===== src/rtl/pwm_pkg.sv =====
// pwm_pkg: shared width formulas and duty clamp for the PWM generator and its divider peers.
package pwm_pkg;

    function automatic int cnt_width(input int period);
        return $clog2(period);
    endfunction

    function automatic int duty_width(input int period);
        return $clog2(period + 1);
    endfunction

    function automatic int unsigned clamp_duty(input int unsigned duty, input int unsigned period);
        return (duty > period) ? period : duty;
    endfunction

endpackage


===== src/rtl/rise_edge_detect.sv =====
// rise_edge_detect: one-cycle pulse on each rising edge of a clk-synchronous slow signal.
module rise_edge_detect (
    input  logic clk,
    input  logic rst_n,
    input  logic sig,
    output logic rise
);
    logic sig_q;
    logic sig_d;

    always_comb sig_d = sig;

    always_ff @(posedge clk) begin
        if (!rst_n) sig_q <= 1'b0;
        else        sig_q <= sig_d;
    end

    assign rise = sig & ~sig_q;
endmodule


===== src/rtl/pwm_generator.sv =====
// pwm_generator: PERIOD-tick PWM driven by divided-clock edges, with a double-buffered duty handshake.
module pwm_generator
    import pwm_pkg::*;
#(
    parameter  int PERIOD = 8,
    localparam int CNT_W  = cnt_width(PERIOD),
    localparam int DUTY_W = duty_width(PERIOD)
) (
    input  logic              clk,
    input  logic              rst_n,
    input  logic              div_clk,
    input  logic              en,
    input  logic [DUTY_W-1:0] duty_in,
    input  logic              duty_valid,
    output logic              duty_ready,
    output logic              pwm_out,
    output logic              period_done
);
    logic              tick;
    logic              wrap;
    logic              accept;
    logic              xfer;
    logic [CNT_W-1:0]  cnt_q, cnt_d;
    logic [DUTY_W-1:0] duty_act_q, duty_act_d;
    logic [DUTY_W-1:0] duty_shadow_q, duty_shadow_d;
    logic              pending_q, pending_d;
    logic              pwm_q, pwm_d;
    logic              done_q, done_d;

    rise_edge_detect u_edge (
        .clk  (clk),
        .rst_n(rst_n),
        .sig  (div_clk),
        .rise (tick)
    );

    always_comb begin
        wrap          = tick & en & (cnt_q == CNT_W'(PERIOD - 1));
        accept        = duty_valid & ~pending_q;
        // While stopped, a pending duty is applied immediately so it can be set up before start.
        xfer          = pending_q & (en ? wrap : 1'b1);
        cnt_d         = (tick & en) ? (wrap ? '0 : cnt_q + CNT_W'(1)) : cnt_q;
        duty_shadow_d = accept ? DUTY_W'(clamp_duty(32'(duty_in), PERIOD)) : duty_shadow_q;
        duty_act_d    = xfer ? duty_shadow_q : duty_act_q;
        pending_d     = accept ? 1'b1 : (xfer ? 1'b0 : pending_q);
        pwm_d         = DUTY_W'(cnt_q) < duty_act_q;
        done_d        = wrap;
    end

    always_ff @(posedge clk) begin
        if (!rst_n) begin
            cnt_q         <= '0;
            duty_act_q    <= '0;
            duty_shadow_q <= '0;
            pending_q     <= 1'b0;
            pwm_q         <= 1'b0;
            done_q        <= 1'b0;
        end else begin
            cnt_q         <= cnt_d;
            duty_act_q    <= duty_act_d;
            duty_shadow_q <= duty_shadow_d;
            pending_q     <= pending_d;
            pwm_q         <= pwm_d;
            done_q        <= done_d;
        end
    end

    assign duty_ready  = ~pending_q;
    assign pwm_out     = pwm_q;
    assign period_done = done_q;
endmodule


===== config.mk =====
export PLATFORM = ihp-sg13g2
export DESIGN_NAME = pwm_generator
export DESIGN_NICKNAME = d
export VERILOG_FILES = /design/src/rtl/pwm_pkg.sv /design/src/rtl/rise_edge_detect.sv /design/src/rtl/pwm_generator.sv
export SDC_FILE = /design/constraint.sdc
export NUM_CORES = 1
export LEC_CHECK = 0
export BUFFER_PORTS_ARGS = -buffer_cell sg13g2_buf_2
export CORE_AREA = 18 18 81 84
export CTS_CLUSTER_DIAMETER = 30
export DETAILED_ROUTE_END_ITERATION = 16
export DIE_AREA = 0 0 99 102
export GPL_TIMING_DRIVEN = 0
export SLEW_MARGIN = 20
export SYNTH_ARGS = -nofsm -noshare
export SYNTH_HDL_FRONTEND = slang
export SYNTH_SLANG_ARGS = --single-unit

===== constraint.sdc =====
create_clock -name clk -period 1.1 [get_ports clk]
set_clock_uncertainty 0.2 [all_clocks]
set_input_delay 0.11 -clock clk [delete_from_list [all_inputs] [get_ports clk]]
set_output_delay 0.11 -clock clk [all_outputs]
set_load 0.005 [all_outputs]

## Word-level counts from Yosys, hierarchy flattened

Cells that the tools add are included.

- Register bits after elaboration: 15
- Latch bits: 0
- Memory bits (writable): 0
- ROM bits: 0
- Input bits: 9
- Output and inout port bits: 3
- Logic and storage cells: 24
- Memories: 0

- Add/subtract/negate cells: 1
- Multipliers: 0
- Divide/modulo/power cells: 0
- Order comparisons: 2
- Equal/unequal tests: 1
- Shift-type cells: 0
- Muxes and demuxes: 5
- Bitwise operators: 7
- Reduce and logical (&&, ||, !) cells: 1

Operator list:

| operator | number |
|---|---|
| 1-bit bitwise AND | 5 |
| 4-bit greater-than comparator, second input constant | 1 |
| 3-bit by 4-bit < comparator with 1-bit output | 1 |
| 4-bit 2-to-1 mux | 1 |
| 3-bit by 1-bit adder with 3-bit output, second input constant | 1 |
| 3-bit == test, second input constant | 1 |
| 1-bit 2-to-1 mux | 3 |
| 3-bit 2-to-1 mux | 1 |
| 1-bit inverter | 2 |
| 2-bit nonzero test | 1 |

## Longest topological paths before layout

Gate-level depths: netlist of run 1.

- Word-level depth: 8
- Mapped depth: 5
- Depth with buffers taken out: 4

## Cells and area by module

A second synthesis of run 1 with hierarchy kept.

- Cells, all modules: 70
- Area total of the unflattened synthesis: 1271.9 um^2

Modules (own cells, without submodules):

| module | times used | cells each | area an instance (um^2) | sequential area each (um^2) |
|---|---|---|---|---|
| pwm_generator | 1 | 66 | 1193.9 | 685.8 |
| rise_edge_detect | 1 | 4 | 78.0 | 49.0 |

## Worst setup path after synthesis of run 1

OpenSTA, ideal clock, no wires.

- Kind: register to register
- From: register cnt_q[2]
- To: register duty_act_q[2]
- Setup time: 0.126 ns
- Data arrival time: 0.657 ns
- Data required time: 0.774 ns
- Setup slack: 0.117 ns
- Stages on the path, launching flop included: 6
- Path buffers: 1
- Clock period less this slack: 0.983 ns
- Cells stage by stage: dfrbpq_1 -> and4_1 -> a21o_2 -> buf_8 -> nand2b_1 -> a21oi_1

- Word-level cells in the longest chain between the ends: 4

RTL lines:

| item | RTL line | source |
|---|---|---|
| from (decl) | pwm_generator.sv:23 | `logic [CNT_W-1:0] cnt_q, cnt_d;` |
| from (signal assigned) | pwm_generator.sv:59 | `cnt_q <= cnt_d;` |
| 3-bit == test | pwm_generator.sv:38 | `wrap = tick & en & (cnt_q == CNT_W'(PERIOD - 1));` |
| 1-bit bitwise AND | pwm_generator.sv:38 |  |
| 1-bit 2-to-1 mux | pwm_generator.sv:41 | `xfer = pending_q & (en ? wrap : 1'b1);` |
| 1-bit bitwise AND | pwm_generator.sv:41 |  |
| to (signal assigned) | pwm_generator.sv:60 | `duty_act_q <= duty_act_d;` |
| to (decl) | pwm_generator.sv:24 | `logic [DUTY_W-1:0] duty_act_q, duty_act_d;` |

No other way between the ends.
A chain may end at the register's enable or synchronous reset.

## Worst setup path in the final report of run 1

- From: input port div_clk
- To: register u_edge.sig_q

RTL lines:

| item | RTL line | source |
|---|---|---|
| from (decl) | pwm_generator.sv:11 | `input logic div_clk,` |
| to (signal assigned) | rise_edge_detect.sv:15 | `else sig_q <= sig_d;` |
| to (decl) | rise_edge_detect.sv:8 | `logic sig_q;` |

No word-level cell between the ends.

==> results.md, run 1 <==
- GRT Util Overall: 0.0310
- Final Max Slew Viols: 0
- Outcome: completed
- Die width: 99 um
- Power density cells: 635 mW/mm2
- Die Ht: 102 um
- Slowest stage delay, CP: 0.37 ns
- Post-place setup slack: 0.0516 ns
- Core area: 0.00401 mm2
- Seq/Total Area, Yosys: 0.569
- N_taps: 0
- H-Tree Depth: 2
- Worst R2R End: duty_act_q[2]
- DRT iter0 DRCs: 35
- Critical path type: in -> reg
- Worst-path maximum fanout: 2
- # diodes: 0
- Clock period minus final worst setup slack: 1.10 ns
- Clock buffers created by TritonCTS: 5
- Post-Synthesis Mean Instance Area: 18.2 um2
- CP endpoint kind: flip-flop
- Worst-Skew Late Latency: 0.19 ns
- Crit share post-route: 0.999
- Crit path buf inv count: 3
- Die Area: 0.0101 mm2
- Final WS setup: 0.00112 ns
- Placed Cells: 97
- CP arrival: 0.98 ns
- Max Clk Rate: 910 MHz
- Yosys top cell area share: 0.569
- Post-CTS setup repair buffer count: 0
- Final Non-Filler Cells: 110
- WL final: 1880 um
- CTS Buffer Depth: 2
- Post-DP HPWL: 1280 um
- Crit path max-delay family: buffers and inverters
- Via Count: 530
- Clk root buf: buf_2
- Cell mode on critical path: dlygate4sd3_1
- Worst path required time: 0.98 ns
- Routability congestion estimate: 0.470
- Largest net degree at the start of global routing: 9
- Setup TNS: 0 ns
- Most frequent cell after synthesis: dfrbpq_1
- Max-fanout violation count: 0
- Relative slew slack: 0.939
- Clk slew on worst S/H paths: 0.05 ns
- Seq cells post-synth: 15
- Most common flop cell mapped by yosys: dfrbpq_1
- Pleak: 152 nW
- Synthesized instance count: 71
- Reg2reg path depth: 5
- Yosys top cell by area: dfrbpq_1
- Share of cells above drive strength 1: 0.227
- Maximum VDD drop: 6220 uV
- Crit path cell chain: buf_2 > dlygate4sd3_1 > and2_1 > dlygate4sd3_1
- Final hold vios: 0
- Yosys cell types: 20
- Least-Margin Pin Slew: 0.153 ns
- GR Overflow Total: 0
- Wirelength per Cell: 17.1 um
- CP startpoint kind: primary input
- Area growth, synth to finish: 29.6%
- Vias in the first global route: 577
- Clock Sinks: 15
- Hold_buf cts: 7
- Core Rows: 17
- Synth top area cells: dfrbpq_1 (57%), a21oi_1 (7.0%), nand2b_1 (6.3%)
- Worst reg-to-reg setup slack: 0.08 ns
- TritonCTS clock tree: done
- Final setup viols: 0
- RSZ-0062 raised after global routing: no
- Hold Startpoint: duty_valid
- Port Buffer Count: 11
- Initial core utilization: 0.322
- First-pass GRT wire length: 3180 um
- DR pass1 iterations: 3
- Hold Path Stages: 4
- # nets final: 120
- Path type of the worst min-delay path: in -> reg
- Via/cell ratio: 4.82
- Initial antenna violation count: 0
- # DRC: 0
- Hold Slack: 0.0110 ns
- Mapped cell area: 0.00129 mm2
- Yosys warns: 1
- Slowest stage cell, crit path: dlygate4sd3_1
- # IOs: 12
- Hold Path Sink: pending_q
- Synth cell count leaders: dfrbpq_1 (15), a21oi_1 (10), nand2b_1 (9)
- Worst r2r src: cnt_q[0]
- Remaining antenna violation count: 0
- Fill cells: 256
- Max-cap violation count: 0
layout make-up:
type                            instances  area [um2]  area share
Tie cell                               15         109      0.0650
Inverter                                3        16.3     0.00975
Clock inverter                          1        5.44     0.00325
Clock buffer                            5        45.4      0.0271
Timing Repair Buffer                   19         223       0.133
Buffer                                  1        23.6      0.0141
Sequential cell                        15         742       0.443
Multi-Input combinational cell         51         510       0.304
report_power, final:
part	total, mW	switching, mW	internal, mW
Sequential	0.766	0.00871	0.757
Clock	0.217	0.124	0.0924
Combinational	0.0805	0.0308	0.0496
Total	1.06	0.164	0.899
worst reg2reg max path, stage delays in order, from the launching register on:
cell	delay, ns
dfrbpq_2	0.22
and4_1	0.09
a21o_2	0.14
buf_8	0.08
nand2b_1	0.08
a21oi_1	0.08
layer usage:
metal	global-route usage	vias to the layer above	routed length, um
Metal2	0.0813	220	1040
Metal5	0	-	0
Metal4	0	0	0
Metal1	-	310	-
Metal3	0.0461	0	841
sequential cells by signal, summed over array words and instances, names as in the netlist:
register	cells
duty_act_q	4
period_done	1
pwm_out	1
duty_shadow_q	4
u_edge.sig_q	1
pending_q	1
cnt_q	3
logic make-up after synthesis:
kind of cell | synth area share
multiplexers | 0.0140
flip-flops | 0.569
other | 0.00562
XOR/XNOR | 0.0337
AO/OA/AOI/OAI | 0.0955
AND/OR/NAND/NOR | 0.251
buffers and inverters | 0.0309
through the flow:
stage               total power, mW  instance area [um2]   util
floorplan                     0.815                 1390      -
global placement              0.836                 1490  0.372
detailed placement            0.839                 1500  0.374
CTS                            1.07                 1670  0.415
global route                   1.11                 1670  0.418
finish                         1.06                 1670  0.418
worst max-delay path by stage:
| stage | cells after the start | end | startpoint |
|---|---|---|---|
| after floorplan | 5 | duty_act_q[2] | cnt_q[2] |
| after global placement | 5 | duty_act_q[2] | cnt_q[1] |
| after detailed placement | 5 | duty_act_q[2] | cnt_q[1] |
| after CTS | 5 | duty_act_q[2] | rst_n |
| after global routing | 5 | duty_act_q[3] | cnt_q[0] |
| final | 4 | u_edge.sig_q | div_clk |
layout by cell type, fill, tap and decap left out:
cell	synthesis	layout
nand4_1	1	1
o21ai_1	2	2
nor2b_1	3	3
nand3_1	1	1
dfrbpq_1	15	11
xnor2_1	3	3
inv_1	3	4
dlygate4sd3_1	0	7
mux2_1	1	1
a21o_2	1	1
a21oi_1	10	10
dfrbpq_2	0	4
and2_1	5	5
nand2_1	6	6
tiehi	1	15
nand2b_1	9	9
nor2b_2	2	2
nand3b_1	2	2
nor2_1	2	2
and3_1	1	1
buf_8	1	1
and4_1	2	2
buf_2	0	17
what timing repair did:
| action | CTS | global route |
|---|---|---|
| gates resized for setup | 0 | 5 |
| endpoints found under the hold margin | 10 | 1 |
| setup endpoints to repair | 0 | 4 |
Power figures use the tool's default switching activity.
==> inputs of run 2 (changes only) <==
BUFFER_PORTS_ARGS = -buffer_cell sg13g2_buf_4   (was -buffer_cell sg13g2_buf_2)
PLACE_DENSITY = 0.57   (was unset)
SLEW_MARGIN = 15   (was 20)
==> run 2 against run 1 <==
Effect of this change:
- register-to-register slack about the same
- non-clock buffer count is the same
- maximum frequency increased by 7.5%
- clock power fell by 4%
- first-iteration DRC count shrank 57%
- critical path depth grew 1
- die area stayed put
- via count rose by 1.3%
- critical endpoint is now duty_act_q[2]
- flip-flop and latch count is the same
- global-route usage rose by 0.21 points
- sequential power about the same
- clock-buffer cell count unchanged
==> results.md, run 2 (synthesized netlist as in run 1, its figures left out) <==
- Outcome: completed
- # diodes: 0
- Crit share post-route: 0.929
- CP startpoint kind: flip-flop
- Die Area: 0.0101 mm2
- Clk root buf: buf_2
- Clock period minus final worst setup slack: 1.02 ns
- Most common cell after layout, fill and taps aside: tiehi
- Final hold vios: 0
- # nets final: 120
- Clock buffers created by TritonCTS: 5
- CTS Buffer Depth: 2
- Clk slew on worst S/H paths: 0.05 ns
- Worst-Skew Late Latency: 0.18 ns
- Wire length on Metal4: 25 um
- Routability congestion estimate: 0.467
- N_taps: 0
- Cell depth of the worst setup path: 5
- Commonest cells after routing, fill and taps aside: tiehi (15), dfrbpq_1 (11), buf_4 (11), a21oi_1 (10), nand2b_1 (9)
- Port Buffer Count: 11
- Crit path cell chain: and4_1 > a21o_2 > buf_8 > nand2b_1 > a21oi_1
- Via Count: 537
- Area growth, synth to finish: 34.1%
- Slowest stage cell, crit path: dfrbpq_2
- Setup crit start: cnt_q[2]
- Die Ht: 102 um
- WL Metal3: 741 um
- Largest net degree at the start of global routing: 9
- Worst r2r src: cnt_q[2]
- Path type of the worst min-delay path: in -> reg
- Max-cap violation count: 0
- Post-CTS setup repair buffer count: 0
- Initial antenna violation count: 0
- Final Instance Area: 0.00173 mm2
- H-Tree Depth: 2
- TritonCTS clock tree: done
- Final setup viols: 0
- DR pass1 iterations: 4
- Pleak: 150 nW
- Die width: 99 um
- Clock Sinks: 15
- Core area: 0.00401 mm2
- Share of cells above drive strength 1: 0.218
- Critical path type: reg -> reg
- Least-Margin Pin Slew: 0.161 ns
- Post-DP HPWL: 1390 um
- Worst path required time: 0.96 ns
- Top Registers: duty_act_q x4, duty_shadow_q x4, cnt_q x3
- Maximum VDD drop: 3750 uV
- Crit path buf inv count: 1
- CP Capture Point: duty_act_q[2]
- Initial core utilization: 0.322
- Worst-path maximum fanout: 8
- Final Max Slew Viols: 0
- Remaining antenna violation count: 0
- GR Overflow Total: 0
- Wirelength per Cell: 17.9 um
- CP endpoint kind: flip-flop
- Crit path max-delay family: simple AND/OR/NAND/NOR gates
- Core Rows: 17
- Setup TNS: 0 ns
- WL final: 1970 um
- DRT iter0 DRCs: 15
- Worst R2R End: duty_act_q[2]
- Max Clk Rate: 979 MHz
- First-pass GRT wire length: 3370 um
- Slowest stage delay, CP: 0.22 ns
- Reg2reg path depth: 5
- Power density cells: 614 mW/mm2
- Via/cell ratio: 4.88
- Relative slew slack: 0.936
- # DRC: 0
- Pwr Total: 1.06 mW
- Max-fanout violation count: 0
- Worst reg-to-reg setup slack: 0.08 ns
- # IOs: 12
- CP arrival: 0.88 ns
- RSZ-0062 raised after global routing: no
- Top sig layer: Metal4
- Placed cell area: 0.00156 mm2
- GRT Util Overall: 0.0331
- Routed length on Metal2: 1210 um
- Vias in the first global route: 581
[run 2: timing repair]
item,in CTS,in global routing
endpoints found under the setup margin,0,4
gates resized for setup,0,4
endpoints found under the hold margin,9,0
hold buffers,7,0
[run 2: layout make-up]
cell class / count / area (um2)
Clock buffer: 5 / 45.4
Multi-Input combinational cell: 51 / 510
Fill cell: 252 / 2280
Buffer: 1 / 23.6
Tie cell: 15 / 109
Timing Repair Buffer: 19 / 281
Sequential cell: 15 / 742
Inverter: 3 / 16.3
Clock inverter: 1 / 5.44
[run 2: worst min-delay path by stage]
stage,startpoint,cells past startpoint,end
3_5_place_dp,div_clk,2,u_edge.sig_q
6_report,duty_valid,4,pending_q
3_3_place_gp,div_clk,2,u_edge.sig_q
5_1_grt,duty_valid,4,pending_q
4_1_cts,duty_valid,4,pending_q
2_1_floorplan,rst_n,1,cnt_q[0]
[run 2: routing by layer]
metal,vias up,GRT usage
Metal1,311,-
Metal2,220,0.0917
Metal3,6,0.0453
Metal4,0,0
Metal5,-,0
[run 2: metrics by stage]
step	hold WS [ns]	worst slack, ns	instances	util
after floorplan	-0.00346	0.117	85	-
after global placement	0.0645	0.0540	96	0.387
after detailed placement	0.0661	0.0303	97	0.389
after CTS	0.0111	0.0176	110	0.430
after global routing	0.0138	0.0122	110	0.432
final	0.0182	0.0782	110	0.432
[run 2: worst min-delay path, stage by stage]
cell and delay (ns):
buf_4 0.06, nor2b_2 0.11, a21oi_1 0.06, nor2_1 0.03
[run 2: power by group]
group          switching (mW)  internal, mW
registers             0.00858         0.757
clock network           0.117        0.0923
logic                  0.0319        0.0567
total                   0.157         0.906
==> inputs of run 3 (changes only) <==
clock period = 1.22 ns   (was 1.1 ns; I/O delays follow)
==> run 3 against run 2 <==
Effect of this change:
- sequential power is 10% lower
- register-to-register slack better by 0.08 ns
- worst setup slack worse by 0.038 ns
- highest routed layer unchanged
- non-clock buffer count is the same
- largest cell class unchanged
==> results.md, run 3 (synthesized netlist as in run 1, its figures left out) <==
- Commonest cells after routing, fill and taps aside: dfrbpq_1 (15), tiehi (15), buf_4 (11), a21oi_1 (10), nand2b_1 (9)
- Reg2reg path depth: 5
- Pleak: 151 nW
- Worst-Skew Late Latency: 0.18 ns
- Routability congestion estimate: 0.467
- Hold Startpoint: duty_valid
- Clk root buf: buf_2
- Post-DP HPWL: 1390 um
- First-pass GRT wire length: 3250 um
- Critical path type: in -> reg
- GR Overflow Total: 0
- Max-fanout violation count: 0
- Initial antenna violation count: 0
- Clock buffers created by TritonCTS: 5
- TritonCTS clock tree: done
- H-Tree Depth: 2
- Post-CTS resize count: 0
- Top Registers: duty_act_q x4, duty_shadow_q x4, cnt_q x3
- Die Ht: 102 um
- Hold Path Stages: 4
- # DRC: 0
- GRT Util Overall: 0.0319
- Via Count: 536
- CP endpoint kind: flip-flop
- Wirelength per Cell: 17.3 um
- Hold Path Sink: pending_q
- # IOs: 12
- Post-place setup slack: 0.150 ns
- Worst R2R End: duty_act_q[2]
- Core Rows: 17
- Fill cells: 250
- Area growth, synth to finish: 33.6%
- # nets final: 120
- Outcome: completed
- Final Non-Filler Cells: 110
- DRT iter0 DRCs: 21
- Worst path required time: 1.08 ns
- Slowest stage delay, CP: 0.36 ns
- CP arrival: 1.04 ns
- # diodes: 0
- Final hold vios: 0
- Relative slew slack: 0.935
- Worst reg-to-reg setup slack: 0.16 ns
- Slowest stage cell, crit path: dlygate4sd3_1
- Via/cell ratio: 4.87
- CTS Buffer Depth: 2
- Final setup viols: 0
- Worst-path maximum fanout: 8
- Clk slew on worst S/H paths: 0.05 ns
- Path type of the worst min-delay path: in -> reg
- Share of cells above drive strength 1: 0.182
- Pwr Total: 0.956 mW
- Port Buffer Count: 11
- Crit share post-route: 0.967
- Remaining antenna violation count: 0
- DR pass1 iterations: 4
- Placed Cells: 97
- WL final: 1900 um
- Multi-input logic area: 510 um2
- Setup TNS: 0 ns
- Max-cap violation count: 0
- Final Instance Area: 0.00173 mm2
- Crit path cell chain: dlygate4sd3_1 > buf_4 > nor2b_2 > a21o_2 > buf_8 > nand2b_1 > a21oi_1
- Worst r2r src: cnt_q[1]
- Final WS setup: 0.0404 ns
- N_taps: 0
- Die Area: 0.0101 mm2
- Maximum VDD drop: 3390 uV
- RSZ-0062 raised after global routing: no
- Crit path max-delay family: buffers and inverters
- Core area: 0.00401 mm2
- Clock period minus final worst setup slack: 1.18 ns
- Placed cell area: 0.00156 mm2
- Clock Sinks: 15
- Vias in the first global route: 581
- Initial core utilization: 0.322
- Least-Margin Pin Slew: 0.164 ns
- CP startpoint kind: primary input
- Die width: 99 um
- Crit path buf inv count: 3
- Largest net degree at the start of global routing: 9
- Final Max Slew Viols: 0
- Max Clk Rate: 848 MHz
- Power density cells: 554 mW/mm2
- Register area: 735 um2
==> run 3: final cells by class <==
| cell class | count | share of cell area |
|---|---|---|
| inverters | 3 | 0.00946 |
| multi-input cells | 51 | 0.295 |
| plain buffers | 1 | 0.0137 |
| clock buffers | 5 | 0.0263 |
| tie cells | 15 | 0.0631 |
| repair buffers | 19 | 0.163 |
| clock inverters | 1 | 0.00315 |
| flip-flops and latches | 15 | 0.426 |
==> run 3: through the flow <==
| step | hold WS (ns) | util |
|---|---|---|
| 3_5_place_dp | 0.0781 | 0.389 |
| 5_1_grt | 0.0255 | 0.430 |
| 3_3_place_gp | 0.0765 | 0.387 |
| 6_report | 0.0297 | 0.430 |
| 2_1_floorplan | 0.00854 | - |
| 4_1_cts | 0.0231 | 0.430 |
==> run 3: repair_timing <==
action	CTS	global route
hold endpoints to repair	8	0
hold buffers	7	0
setup buffers	0	0
==> run 3: worst max path at each step <==
stage	from	to	slack, ns	depth (start not counted)
2_1_floorplan	cnt_q[2]	duty_act_q[2]	0.24	5
3_3_place_gp	cnt_q[1]	duty_act_q[3]	0.17	5
3_5_place_dp	cnt_q[1]	duty_act_q[2]	0.15	5
4_1_cts	div_clk	duty_act_q[2]	0.04	7
5_1_grt	div_clk	duty_act_q[2]	0.009	7
6_report	div_clk	duty_act_q[0]	0.04	7
==> run 3: where the power goes <==
part / switching (mW) / internal [mW]
Sequential: 0.00775 / 0.681
Clock: 0.105 / 0.0832
Combinational: 0.0287 / 0.0511
Total: 0.141 / 0.815
==> run 3: layer usage <==
| metal | global-route usage | vias up | wire [um] |
|---|---|---|---|
| Metal5 | 0 | - | 0 |
| Metal4 | 0 | 0 | 15 |
| Metal3 | 0.0457 | 4 | 746 |
| Metal2 | 0.0860 | 221 | 1140 |
| Metal1 | - | 311 | - |
==> run 3: worst min-delay path, stage by stage <==
cell and delay [ns]:
buf_4 0.06, nor2b_2 0.11, a21oi_1 0.06, nor2_1 0.03
